`src/rtl/csa_mp_sequencer.sv`:
```
// Multi-precision add/subtract sequencer. It drives one external WIDTH-bit carry-select
// adder slice per cycle, least-significant slice first, and chains the carry through a register.
module csa_mp_sequencer #(
    parameter int unsigned WIDTH = 16,
    parameter int unsigned WORDS = 4
) (
    input  logic                   clk,
    input  logic                   rst,
    input  logic                   in_valid,
    output logic                   in_ready,
    input  logic [WIDTH*WORDS-1:0] op_a,
    input  logic [WIDTH*WORDS-1:0] op_b,
    input  logic                   sub,
    input  logic                   cin,
    output logic [WIDTH-1:0]       add_a,
    output logic [WIDTH-1:0]       add_b,
    output logic                   add_cin,
    input  logic [WIDTH-1:0]       add_sum,
    input  logic                   add_cout,
    output logic                   out_valid,
    input  logic                   out_ready,
    output logic [WIDTH*WORDS-1:0] result,
    output logic                   carry_out,
    output logic                   overflow
);

    localparam int unsigned IDX_W = (WORDS > 1) ? $clog2(WORDS) : 1;
    localparam logic [IDX_W-1:0] LAST_IDX = IDX_W'(WORDS - 1);

    typedef enum logic [1:0] {
        S_IDLE,
        S_RUN,
        S_DONE
    } state_e;

    state_e                        state_q, state_d;
    logic [IDX_W-1:0]              idx_q, idx_d;
    logic                          carry_q, carry_d;
    logic [WORDS-1:0][WIDTH-1:0]   a_q, a_d;
    logic [WORDS-1:0][WIDTH-1:0]   b_q, b_d;
    logic [WORDS-1:0][WIDTH-1:0]   result_q, result_d;
    logic                          carry_out_q, carry_out_d;
    logic                          overflow_q, overflow_d;

    // State and datapath registers
    always_ff @(posedge clk) begin
        if (rst) begin
            state_q     <= S_IDLE;
            idx_q       <= '0;
            carry_q     <= 1'b0;
            a_q         <= '0;
            b_q         <= '0;
            result_q    <= '0;
            carry_out_q <= 1'b0;
            overflow_q  <= 1'b0;
        end else begin
            state_q     <= state_d;
            idx_q       <= idx_d;
            carry_q     <= carry_d;
            a_q         <= a_d;
            b_q         <= b_d;
            result_q    <= result_d;
            carry_out_q <= carry_out_d;
            overflow_q  <= overflow_d;
        end
    end

    // Next-state and adder-slice drive
    always_comb begin
        state_d     = state_q;
        idx_d       = idx_q;
        carry_d     = carry_q;
        a_d         = a_q;
        b_d         = b_q;
        result_d    = result_q;
        carry_out_d = carry_out_q;
        overflow_d  = overflow_q;
        add_a       = '0;
        add_b       = '0;
        add_cin     = 1'b0;

        unique case (state_q)
            S_IDLE: begin
                if (in_valid) begin
                    // Subtraction is A + ~B + 1, so B is inverted once at capture
                    a_d     = op_a;
                    b_d     = sub ? ~op_b : op_b;
                    carry_d = sub | cin;
                    idx_d   = '0;
                    state_d = S_RUN;
                end
            end
            S_RUN: begin
                add_a            = a_q[idx_q];
                add_b            = b_q[idx_q];
                add_cin          = carry_q;
                result_d[idx_q]  = add_sum;
                carry_d          = add_cout;
                if (idx_q == LAST_IDX) begin
                    state_d     = S_DONE;
                    carry_out_d = add_cout;
                    overflow_d  = (a_q[WORDS-1][WIDTH-1] == b_q[WORDS-1][WIDTH-1]) &&
                                  (add_sum[WIDTH-1] != a_q[WORDS-1][WIDTH-1]);
                end else begin
                    idx_d = idx_q + IDX_W'(1);
                end
            end
            S_DONE: begin
                if (out_ready) begin
                    state_d = S_IDLE;
                end
            end
            default: state_d = S_IDLE;
        endcase
    end

    assign in_ready  = (state_q == S_IDLE);
    assign out_valid = (state_q == S_DONE);
    assign result    = result_q;
    assign carry_out = carry_out_q;
    assign overflow  = overflow_q;

endmodule

```
`config.mk`:
```
export PLATFORM = asap7
export DESIGN_NAME = csa_mp_sequencer
export DESIGN_NICKNAME = d
export VERILOG_FILES = /design/src/rtl/csa_mp_sequencer.sv
export SDC_FILE = /design/constraint.sdc
export NUM_CORES = 1
export LEC_CHECK = 0
export ABC_AREA = 1
export BUFFER_PORTS_ARGS = -buffer_cell BUFx2_ASAP7_75t_R
export CORE_UTILIZATION = 25
export CORNER = TC
export DETAILED_ROUTE_END_ITERATION = 12
export PLACE_DENSITY = 0.48
export SKIP_CTS_REPAIR_TIMING = 1
export SLEW_MARGIN = 0
export SYNTH_ARGS = -nofsm -noshare
export SYNTH_HDL_FRONTEND = slang
export SYNTH_SLANG_ARGS = --single-unit
```
`constraint.sdc`:
```
# times in ps, capacitances in fF
create_clock -name clk -period 520 [get_ports clk]
set_clock_uncertainty 5 [all_clocks]
set_input_delay 104 -clock clk [delete_from_list [all_inputs] [get_ports clk]]
set_output_delay 104 -clock clk [all_outputs]
set_load 1 [all_outputs]
```
Word level (Yosys, flattened, before mapping)
Index checks and enable logic that the tools add are counted.
Cells by class
  add/sub/neg operators: 1
  order comparisons: 2
  eq/ne operators: 9
  multiplexer cells: 20
  bitwise gates (word level): 2
  reduce and logical (&&, ||, !) cells: 9
Operators by type and width (count)
  16-bit two-way mux: 5
  16-bit binary-select mux with 2-bit select: 2
  64-bit bitwise mux: 1
  64-bit two-way mux: 1
  64-bit NOT: 1
  16-bit demux with 2-bit select: 1
  2-bit two-way mux: 5
  2-bit != test (second input constant): 3
  2-bit one-hot mux with 3 select lines: 1
  2-bit AND reduction: 3
  3-bit AND reduction: 2
  2-bit equality test (second input constant): 2
  2-bit one-hot mux with 2 select lines: 1
  2-bit by 3-bit less-than comparator with 1-bit output (second input constant): 1
  2-bit by 1-bit adder with 2-bit output (second input constant): 1
  2-bit by 1-bit equality test with 1-bit output (second input constant): 1
  2-bit by 1-bit greater-or-equal comparator with 1-bit output (second input constant): 1
  1-bit logical AND: 2
  2-bit zero test: 1
  1-bit two-way mux: 2
  2-bit by 1-bit != test with 1-bit output (second input constant): 1
  1-bit one-hot mux with 2 select lines: 1
  2-bit nonzero test: 1
  1-bit equality test: 1
  2 further kinds: 2
Word-level totals
  flip-flop bits (word level): 199
  output and inout bits: 101

Logic depth before layout (Yosys ltp)
Gate-level depths: netlist of run 1.
  depth after elaboration: 5
  gate-level depth with buffers: 8

Least setup slack after synthesis of run 1
Ideal clock, no wire load.
  path type: flip-flop to output port
  start point: register idx_q[1]
  end point: output add_a[10]
  arrival time: 201.2 ps
  data required time: 411.0 ps
  path slack: 209.8 ps
  cell stages (with the launch flop): 8
  path buffers: 3
  cells stage by stage: DFFHQNx1 -> BUFx12f -> NAND2x2 -> INVx2 -> BUFx3 -> BUFx4f -> AOI22x1 -> AOI21x1
On the way
  longest elaborated chain between the ends: 3
Ends and longest elaborated chain
  from (decl): line 37  | logic [IDX_W-1:0] idx_q, idx_d;
  from (signal assigned): line 58  | idx_q <= idx_d;
  16-bit binary-select mux with 2-bit select: line 94  | add_a = a_q[idx_q];
  16-bit two-way mux (implied by the code): line 94
  16-bit two-way mux: line 82  | unique case (state_q)
  to (decl): line 15  | output logic [WIDTH-1:0] add_a,
No other way between the ends. The select of a mux whose other input is x is not followed.

Worst setup path in the final report of run 1
  start point: register idx_q[0]
  end point: output add_a[7]
Same word-level chain as after synthesis.

==> results of run 1 <==
## worst paths after layout
check	startpoint	to	slack [ps]	depth (start not counted)
min	op_a[19]	a_q[19]	36	3
max	idx_q[0]	add_a[7]	25	5
min reg2reg	a_q[26]	a_q[26]	48	1
max reg2reg	state_q[1]	result[50]	158	5
## critical path: stages, from the launching register on
cell and delay [ps]:
DFFHQNx2 87, NAND2x2 52, INVx4 56, AOI22x1 34, AOI21x1 18, BUFx2 28
## report_power, final
part | switching, W | internal [W] | leakage (nW) | total (W)
Clock | 0.000195 | 0.000283 | 11.4 | 0.000478
Combinational | 0.000159 | 0.000125 | 99.5 | 0.000284
Sequential | 0.0000219 | 0.000509 | 44.7 | 0.000531
## metal layers
metal	vias up	GRT usage, %	part of all wire (%)
M3	491	12.9	44
M5	0	2.28	3.8
M6	0	0	0
M4	133	3.46	8.6
M7	-	0	0
M2	5728	17.1	44
M1	4186	-	-
## stage by stage
| step | utilization [%] | std cells | hold slack [ps] | setup slack, ps |
|---|---|---|---|---|
| final | 29.5 | 1548 | 35.8 | 25.5 |
| after global routing | 29.5 | 1548 | 28.5 | 2.56 |
| after CTS | 29.5 | 1547 | 31.1 | -39.5 |
| after detailed placement | 28.2 | 1516 | 48.0 | 53.2 |
| after global placement | 28.2 | 1516 | 48.1 | 56.8 |
| after floorplan | - | 1165 | 46.4 | 210 |
## placed cells by master (no fill, tap or decap), drive strengths merged
cell type,instances
AND2,98
AND3,19
AO21,33
AOI21,180
AOI211,32
AOI22,32
BUF,294
CKINVDC,2
DFFHQN,199
INV,160
NAND2,45
NAND3,18
NOR2,10
NOR3,1
OA21,65
OAI21,50
OR3,64
XNOR2,64
## flip-flops by register name, indices dropped and copies added, names as in the netlist
| register | count |
|---|---|
| a_q | 64 |
| state_q | 2 |
| carry_q | 1 |
| b_q | 64 |
| overflow | 1 |
| carry_out | 1 |
| idx_q | 2 |
| result | 64 |
## cell families (layout without fill, tap and decap cells)
group,count (synthesis),count (layout),share of synthesized area [%]
flip-flops,199,199,37.4
buffers and inverters,255,456,10.3
AO/OA/AOI/OAI,392,392,30.0
AND/OR/NAND/NOR,255,255,15.7
XOR/XNOR,64,64,6.61
## final cells by class
cell class | count | area (um2) | share of cell area (%)
clock buffers | 25 | 6.84 | 3.80
inverters | 156 | 7.20 | 4.00
flip-flops and latches | 199 | 58.1 | 32.2
clock inverters | 6 | 1.01 | 0.559
repair buffers | 269 | 20.4 | 11.3
well taps | 182 | 5.31 | 2.95
multi-input cells | 711 | 81.2 | 45.1
==> flow_summary_export.csv, run 1 <==
group,metric,value,unit
clock_network,root_buffer,"BUFx8",
place,placed_cell_area,172,um2
place,dp_hpwl,3200,um
setup_path,critPathArrivalTime,386,ps
detailed_routing,vias_per_cell,6.81,
floorplanning,ios,252,
final_layout,n_antenna_cell,0,
clock_network,cts-buffers-inserted,17,
clock_network,cts_max_level,4,
floorplanning,die_w,26.9,um
synthesis,syn_area,155,um2
final_layout,drive_above_1_share,40.6,%
synthesis,synth_common_cells,"DFFHQNx1, AOI21x1, INVx1",
detailed_routing,num_vias,10500,
power_and_ir_drop,irDropWorstVdd,2.37,mV
place,portBuffers,251,
power_and_ir_drop,total_power,0.00129,W
clock_network,cts_buffer_depth,2,
detailed_routing,totalWireLength,4300,um
setup_path,cp_max_fo,36,
synthesis,ys_warn_count,1,
final_layout,synthToLayoutAreaGrowth,16.0,%
detailed_routing,drt_iter0_drc,261,
synthesis,syn-instance-count,1165,
synthesis,yosysUniqueCellTypes,26,
final_layout,nets,1505,
grt,grt_pass1_vias,9908,
power_and_ir_drop,p_leak,156,nW
grt,grt_use_total,7.23,%
setup_path,cp-end-kind,"primary output",
place,gp_congestion,0.558,
detailed_routing,drtPass1Iterations,3,
setup_path,path_class,"flip-flop to primary output",
clock_network,clock_latency,84,ps
final_layout,post-route-cell-area,180,um2
sta,setup_tns,0,ps
synthesis,syn_nets,1316,
synthesis,synthTopCellsByArea,"DFFHQNx1, AOI21x1, XNOR2x2, AND2x2, OA21x2",
sta,rsz0062_at_grt,"no",
outcome,outcome,"completed",
grt,grt_pass1_wl,6300,um
synthesis,yosysSeqAreaShare,37.4,%
detailed_routing,drt-m2-wl,1890,um
clock_network,cts.sinks,199,
setup_path,required,411,ps
sta,hold_viol_final,0,
power_and_ir_drop,power_density,7180,nW/um2
synthesis,synth_most_common_cell,"DFFHQNx1",
floorplanning,core,610,um2
synthesis,synth_top_cell_by_area,"DFFHQNx1",
floorplanning,initial_core_util,25.4,%
sta,max_freq,2.02,GHz
floorplanning,fp.dieArea,724,um2
synthesis,synth_top_area_share,37.4,%
detailed_routing,routedWlPerCell,2.78,um
synthesis,ys_seq_elements,199,
floorplanning,row_count,91,
sta,finalMaxSlewViolations,0,
worst_hold_path,holdCritPathClass,"primary input to flip-flop",
detailed_routing,wl_m4,370,um
clock_network,path_clk_slew,16,ps
detailed_routing,ant_nets,0,
sta,period_needed,495,ps
job,maxCapViolCount,0,
detailed_routing,m3_length,1880,um
sta,relSlewSlack,36.9,%
synthesis,synthArstFlopShare,0,%
grt,grt_overflow_total,0,
synthesis,syn_area_per_cell,0.133,um2
sta,tightestPinTransition,202,ps
floorplanning,fp.dieH,26.9,um
clock_network,cts_tree,"built",
synthesis,synthFlopType,"DFFHQNx1",
sta,period_share,95.1,%
grt,grt_start_max_net_pins,77,
setup_path,critPathLaunchType,"flip-flop",
sta,setup_viol,0,
detailed_routing,drc,0,
final_layout,fill_cells,2873,
(Power assumes the default switching activity.)
==> run 2, diff against run 1 <==
Settings changed: CTS_BUF_LIST set to BUFx4_ASAP7_75t_R BUFx8_ASAP7_75t_R.
==> run 2 against run 1 <==
Core utilization decreased by 0.49 points. Flip-flop and latch count unchanged. First-iteration DRC count is 11% lower. Combinational power hardly changed. Clock power is 34% lower. Critical path type unchanged. Largest power group unchanged.
==> flow_summary_export.csv, run 2 (synthesis gave the netlist of run 1 again) <==
group,metric,value,unit
floorplanning,initial_core_util,25.4,%
sta,hold_viol_final,0,
clock_network,cts.sinks,199,
detailed_routing,ant_nets,0,
place,gp_congestion,0.558,
floorplanning,row_count,91,
worst_hold_path,holdCritPathClass,"primary input to flip-flop",
setup_path,cpPeakStageDelay,89,ps
grt,grt_pass1_vias,9931,
sta,rsz0062_at_grt,"no",
final_layout,multi_input_area,81.2,um2
power_and_ir_drop,total_power,0.00113,W
grt,grt_pass1_wl,6290,um
worst_hold_path,hold_path_depth,3,
final_layout,drive_above_1_share,40.6,%
floorplanning,core,610,um2
detailed_routing,m3_length,1880,um
final_layout,nets,1505,
place,placed_cell_area,172,um2
setup_path,worstPathCellList,"NAND2x2, INVx4, AOI22x1, AOI21x1, BUFx2",
worst_hold_path,holdPathEnd,"a_q[31]",
grt,grt_start_max_net_pins,77,
worst_hold_path,hold_start,"op_a[31]",
setup_path,cp_max_fo,36,
setup_path,worst_path_max_delay_cell,"DFFHQNx2",
final_layout,post-route-cell-area,177,um2
sta,period_needed,483,ps
sta,max_freq,2.07,GHz
detailed_routing,drt-m2-wl,1890,um
detailed_routing,drt_iter0_drc,231,
power_and_ir_drop,power_density,6360,nW/um2
final_layout,fin_util,29.0,%
place,dp_hpwl,3200,um
clock_network,cts-buffers-inserted,17,
setup_path,required,411,ps
place,portBuffers,251,
floorplanning,fp.dieH,26.9,um
setup_path,regToRegStartpoint,"state_q[1]",
sta,relSlewSlack,37.6,%
setup_path,worst-path-buf-inv,2,
final_layout,final_common_cell,"BUFx2",
detailed_routing,num_vias,10500,
job,maxCapViolCount,0,
floorplanning,die_w,26.9,um
sta,tightestPinTransition,200,ps
clock_network,root_buffer,"BUFx8",
grt,grt_overflow_total,0,
setup_path,path_class,"flip-flop to primary output",
detailed_routing,vias_per_cell,6.81,
setup_path,critPathLaunchType,"flip-flop",
outcome,outcome,"completed",
setup_path,cp-end-kind,"primary output",
setup_path,r2r_cells,5,
sta,setup_ws,36.7,ps
detailed_routing,routedWlPerCell,2.77,um
detailed_routing,wl_m4,363,um
floorplanning,ios,252,
sta,period_share,92.9,%
clock_network,cts_buffer_depth,2,
clock_network,path_clk_slew,21,ps
sta,finalMaxSlewViolations,0,
detailed_routing,drtPass1Iterations,4,
floorplanning,fp.dieArea,724,um2
final_layout,synthToLayoutAreaGrowth,14.1,%
detailed_routing,totalWireLength,4300,um
power_and_ir_drop,p_leak,150,nW
setup_path,rrSetupSlack,162,ps
final_layout,fill_cells,2882,
clock_network,clock_latency,71,ps
clock_network,cts_tree,"built",
sta,setup_viol,0,
setup_path,cp_top_family,"flip-flops",
final_layout,layout_common_cells,"BUFx2, DFFHQNx1, AOI21x1",
clock_network,cts_max_level,4,
power_and_ir_drop,irDropWorstVdd,1.64,mV
setup_path,critPathArrivalTime,374,ps
grt,grt_use_total,7.22,%
place,dp_slack,53.2,ps
detailed_routing,drc,0,
final_layout,regArea,58.1,um2
setup_path,reg2reg_to,"result[49]",
final_layout,n_antenna_cell,0,
## run 2: cell count changes in the layout (fill, tap and decap cells not counted)
cell,delta
BUFx4f,-2
BUFx2,-3
BUFx4,+3
INVx2,+1
BUFx8,+18
BUFx24,-2
BUFx10,-1
BUFx16f,-16
INVx4,+2
## run 2: power breakdown
group	switching [W]	internal, W
Sequential	0.0000219	0.000504
Clock	0.000172	0.000143
Combinational	0.000159	0.000125
Total	0.000353	0.000772
## run 2: worst reg2reg max path: stages, from the launching register on
cell and delay (ps):
DFFHQNx1 81, NAND2x2 73, BUFx6f 62, NOR2x2 58
NAND2x1 38, AND3x1 28
## run 2: layer usage
layer | vias up | GRT usage (%) | share of wire [%]
M1 | 4186 | - | -
M2 | 5743 | 17.1 | 44
M3 | 485 | 12.9 | 44
M4 | 130 | 3.49 | 8.5
M5 | 0 | 2.18 | 3.7
M6 | 0 | 0 | 0
M7 | - | 0 | 0
## run 2: stage by stage
stage,setup TNS [ps],instances,hold slack (ps)
floorplan,0,1165,46.4
global placement,0,1516,48.1
detailed placement,0,1516,48.0
CTS,-850,1547,42.3
global route,0,1548,39.3
finish,0,1548,47.3
## run 2: worst max path at each step
stage / from / endpoint / slack, ps / depth (start not counted)
after global routing: idx_q[0] / add_a[1] / 13 / 5
after global placement: idx_q[0] / add_a[12] / 57 / 6
after CTS: idx_q[0] / add_a[12] / -30 / 6
final: idx_q[0] / add_b[1] / 37 / 5
after detailed placement: idx_q[0] / add_a[1] / 53 / 6
after floorplan: idx_q[1] / add_a[10] / 210 / 7
## run 2: layout make-up
type | count | share of cell area [%]
clock buffer | 22 | 2.05
clock inverter | 9 | 0.700
sequential | 199 | 32.8
timing repair buffer | 269 | 11.5
multi-input combinational | 711 | 45.9
inverter | 156 | 4.07
tap | 182 | 3.00
==> run 3, diff against run 2 <==
Settings changed: PLACE_DENSITY 0.48 to 0.49, SLEW_MARGIN 0 to unset.
==> run 3 against run 2 <==
Register-to-register slack got worse by 50 ps. Global-route usage shrank 0.056 points. First-iteration DRC count down 34%. Final area rose by 0.73%. Maximum frequency shrank 0.49%. Via count is 1.1% higher. Non-clock buffer count increased by 4. Flip-flop and latch count is the same. Clock power grew 7.0%. Largest power group unchanged.
==> flow_summary_export.csv, run 3 (synthesis gave the netlist of run 1 again) <==
group,metric,value,unit
floorplanning,ios,252,
setup_path,cp_top_family,"buffers and inverters",
final_layout,nets,1509,
setup_path,worst-path-buf-inv,4,
final_layout,post-route-cell-area,178,um2
worst_hold_path,hold_path_depth,3,
setup_path,r2r_cells,6,
job,maxCapViolCount,0,
setup_path,critPathLaunchType,"flip-flop",
floorplanning,fp.dieArea,724,um2
place,dp_hpwl,3190,um
outcome,outcome,"completed",
clock_network,cts_buffer_depth,2,
place,placed_cell_area,172,um2
clock_network,cts_tree,"built",
grt,grt_pass1_vias,10100,
setup_path,cp_max_fo,36,
detailed_routing,num_vias,10700,
setup_path,critPathArrivalTime,377,ps
clock_network,cts.sinks,199,
sta,setup_viol,0,
setup_path,rrSetupSlack,112,ps
place,portBuffers,251,
clock_network,cts_max_level,4,
sta,relSlewSlack,18.1,%
place,gp_congestion,0.557,
detailed_routing,ant_nets,0,
power_and_ir_drop,p_leak,152,nW
final_layout,regArea,58.1,um2
setup_path,worst_path_max_delay_cell,"DFFHQNx2",
detailed_routing,routedWlPerCell,2.74,um
final_layout,n_antenna_cell,0,
power_and_ir_drop,power_density,6450,nW/um2
worst_hold_path,holdPathEnd,"a_q[15]",
sta,finalMaxSlewViolations,0,
clock_network,root_buffer,"BUFx8",
detailed_routing,drt-m2-wl,1860,um
setup_path,cpPeakStageDelay,75,ps
detailed_routing,drc,0,
clock_network,clock_latency,72,ps
floorplanning,die_w,26.9,um
setup_path,cp-end-kind,"primary output",
detailed_routing,wl_m4,381,um
setup_path,path_class,"flip-flop to primary output",
detailed_routing,drt_iter0_drc,152,
final_layout,multi_input_area,81.2,um2
grt,grt_overflow_total,0,
detailed_routing,vias_per_cell,6.87,
sta,hold_viol_final,0,
final_layout,layout_common_cells,"BUFx2, DFFHQNx1, AOI21x1",
sta,max_freq,2.06,GHz
sta,rsz0062_at_grt,"no",
floorplanning,fp.dieH,26.9,um
grt,grt_pass1_wl,6230,um
sta,period_needed,486,ps
worst_hold_path,holdCritPathClass,"primary input to flip-flop",
detailed_routing,drtPass1Iterations,6,
floorplanning,initial_core_util,25.4,%
setup_path,worstPathCellList,"INVx8, NAND2x2, INVx2, BUFx6f, AOI22x1, AOI21x1, BUFx2",
grt,grt_use_total,7.16,%
final_layout,drive_above_1_share,40.8,%
clock_network,cts-buffers-inserted,17,
detailed_routing,m3_length,1850,um
clock_network,path_clk_slew,22,ps
floorplanning,core,610,um2
worst_hold_path,hold_start,"op_a[15]",
floorplanning,row_count,91,
power_and_ir_drop,irDropWorstVdd,1.73,mV
sta,tightestPinTransition,262,ps
sta,period_share,93.4,%
setup_path,regToRegStartpoint,"idx_q[1]",
detailed_routing,totalWireLength,4250,um
setup_path,reg2reg_to,"result[49]",
final_layout,fill_cells,2803,
sta,hold-worst-slack,46.6,ps
grt,grt_start_max_net_pins,133,
final_layout,synthToLayoutAreaGrowth,14.9,%
setup_path,required,411,ps
final_layout,final_common_cell,"BUFx2",
## run 3: cell count changes in the layout (fill, tap and decap cells not counted), moves of 2 or more
| cell | delta |
|---|---|
| BUFx3 | +4 |
| BUFx4 | -3 |
| BUFx6f | -2 |
| CKINVDCx5p33 | -2 |
| INVx4 | -2 |
| INVx6 | +3 |
| INVx8 | +2 |
## run 3: worst max-delay path by stage
stage	start	endpoint	slack, ps	cells past startpoint
after CTS	idx_q[0]	add_a[15]	-11	7
after global routing	idx_q[1]	add_a[15]	8	6
after global placement	idx_q[0]	add_a[15]	76	7
final	idx_q[0]	add_b[11]	34	7
after floorplan	idx_q[1]	add_a[10]	210	7
after detailed placement	idx_q[0]	add_a[15]	74	7
## run 3: tightest hold or removal path, stage by stage
cell and delay [ps]:
BUFx2 16, OAI21x1 11, AOI21x1 8
## run 3: layer usage
layer	part of all wire (%)	track usage [%]	vias to the layer above
M7	0	0	-
M6	0	0	0
M5	3.5	2.24	0
M4	9.0	3.06	127
M3	44	12.8	507
M2	44	17.2	5833
M1	-	-	4195
## run 3: per-stage QoR
stage	cells	TNS [ps]	total power (W)	setup WS [ps]	utilization (%)
6_report	1553	0	0.00115	34.3	29.2
5_1_grt	1553	0	0.00119	8.34	29.2
4_1_cts	1550	-61.6	0.00116	-10.9	29.1
3_5_place_dp	1518	0	0.000834	74.4	28.2
3_3_place_gp	1518	0	0.000834	75.7	28.2
2_1_floorplan	1165	0	0.000780	210	-
## run 3: cell type report
| cell class | instances | area share, % |
|---|---|---|
| clock buffers | 19 | 1.86 |
| inverters | 156 | 4.01 |
| multi-input cells | 711 | 45.5 |
| clock inverters | 13 | 1.23 |
| repair buffers | 273 | 11.8 |
| well taps | 182 | 2.98 |
| flip-flops and latches | 199 | 32.5 |
## run 3: where the power goes
part	switching, W	total, W	internal, W
registers	0.0000224	0.000526	0.000504
clock network	0.000194	0.000337	0.000143
logic	0.000159	0.000288	0.000129
total	0.000375	0.00115	0.000776
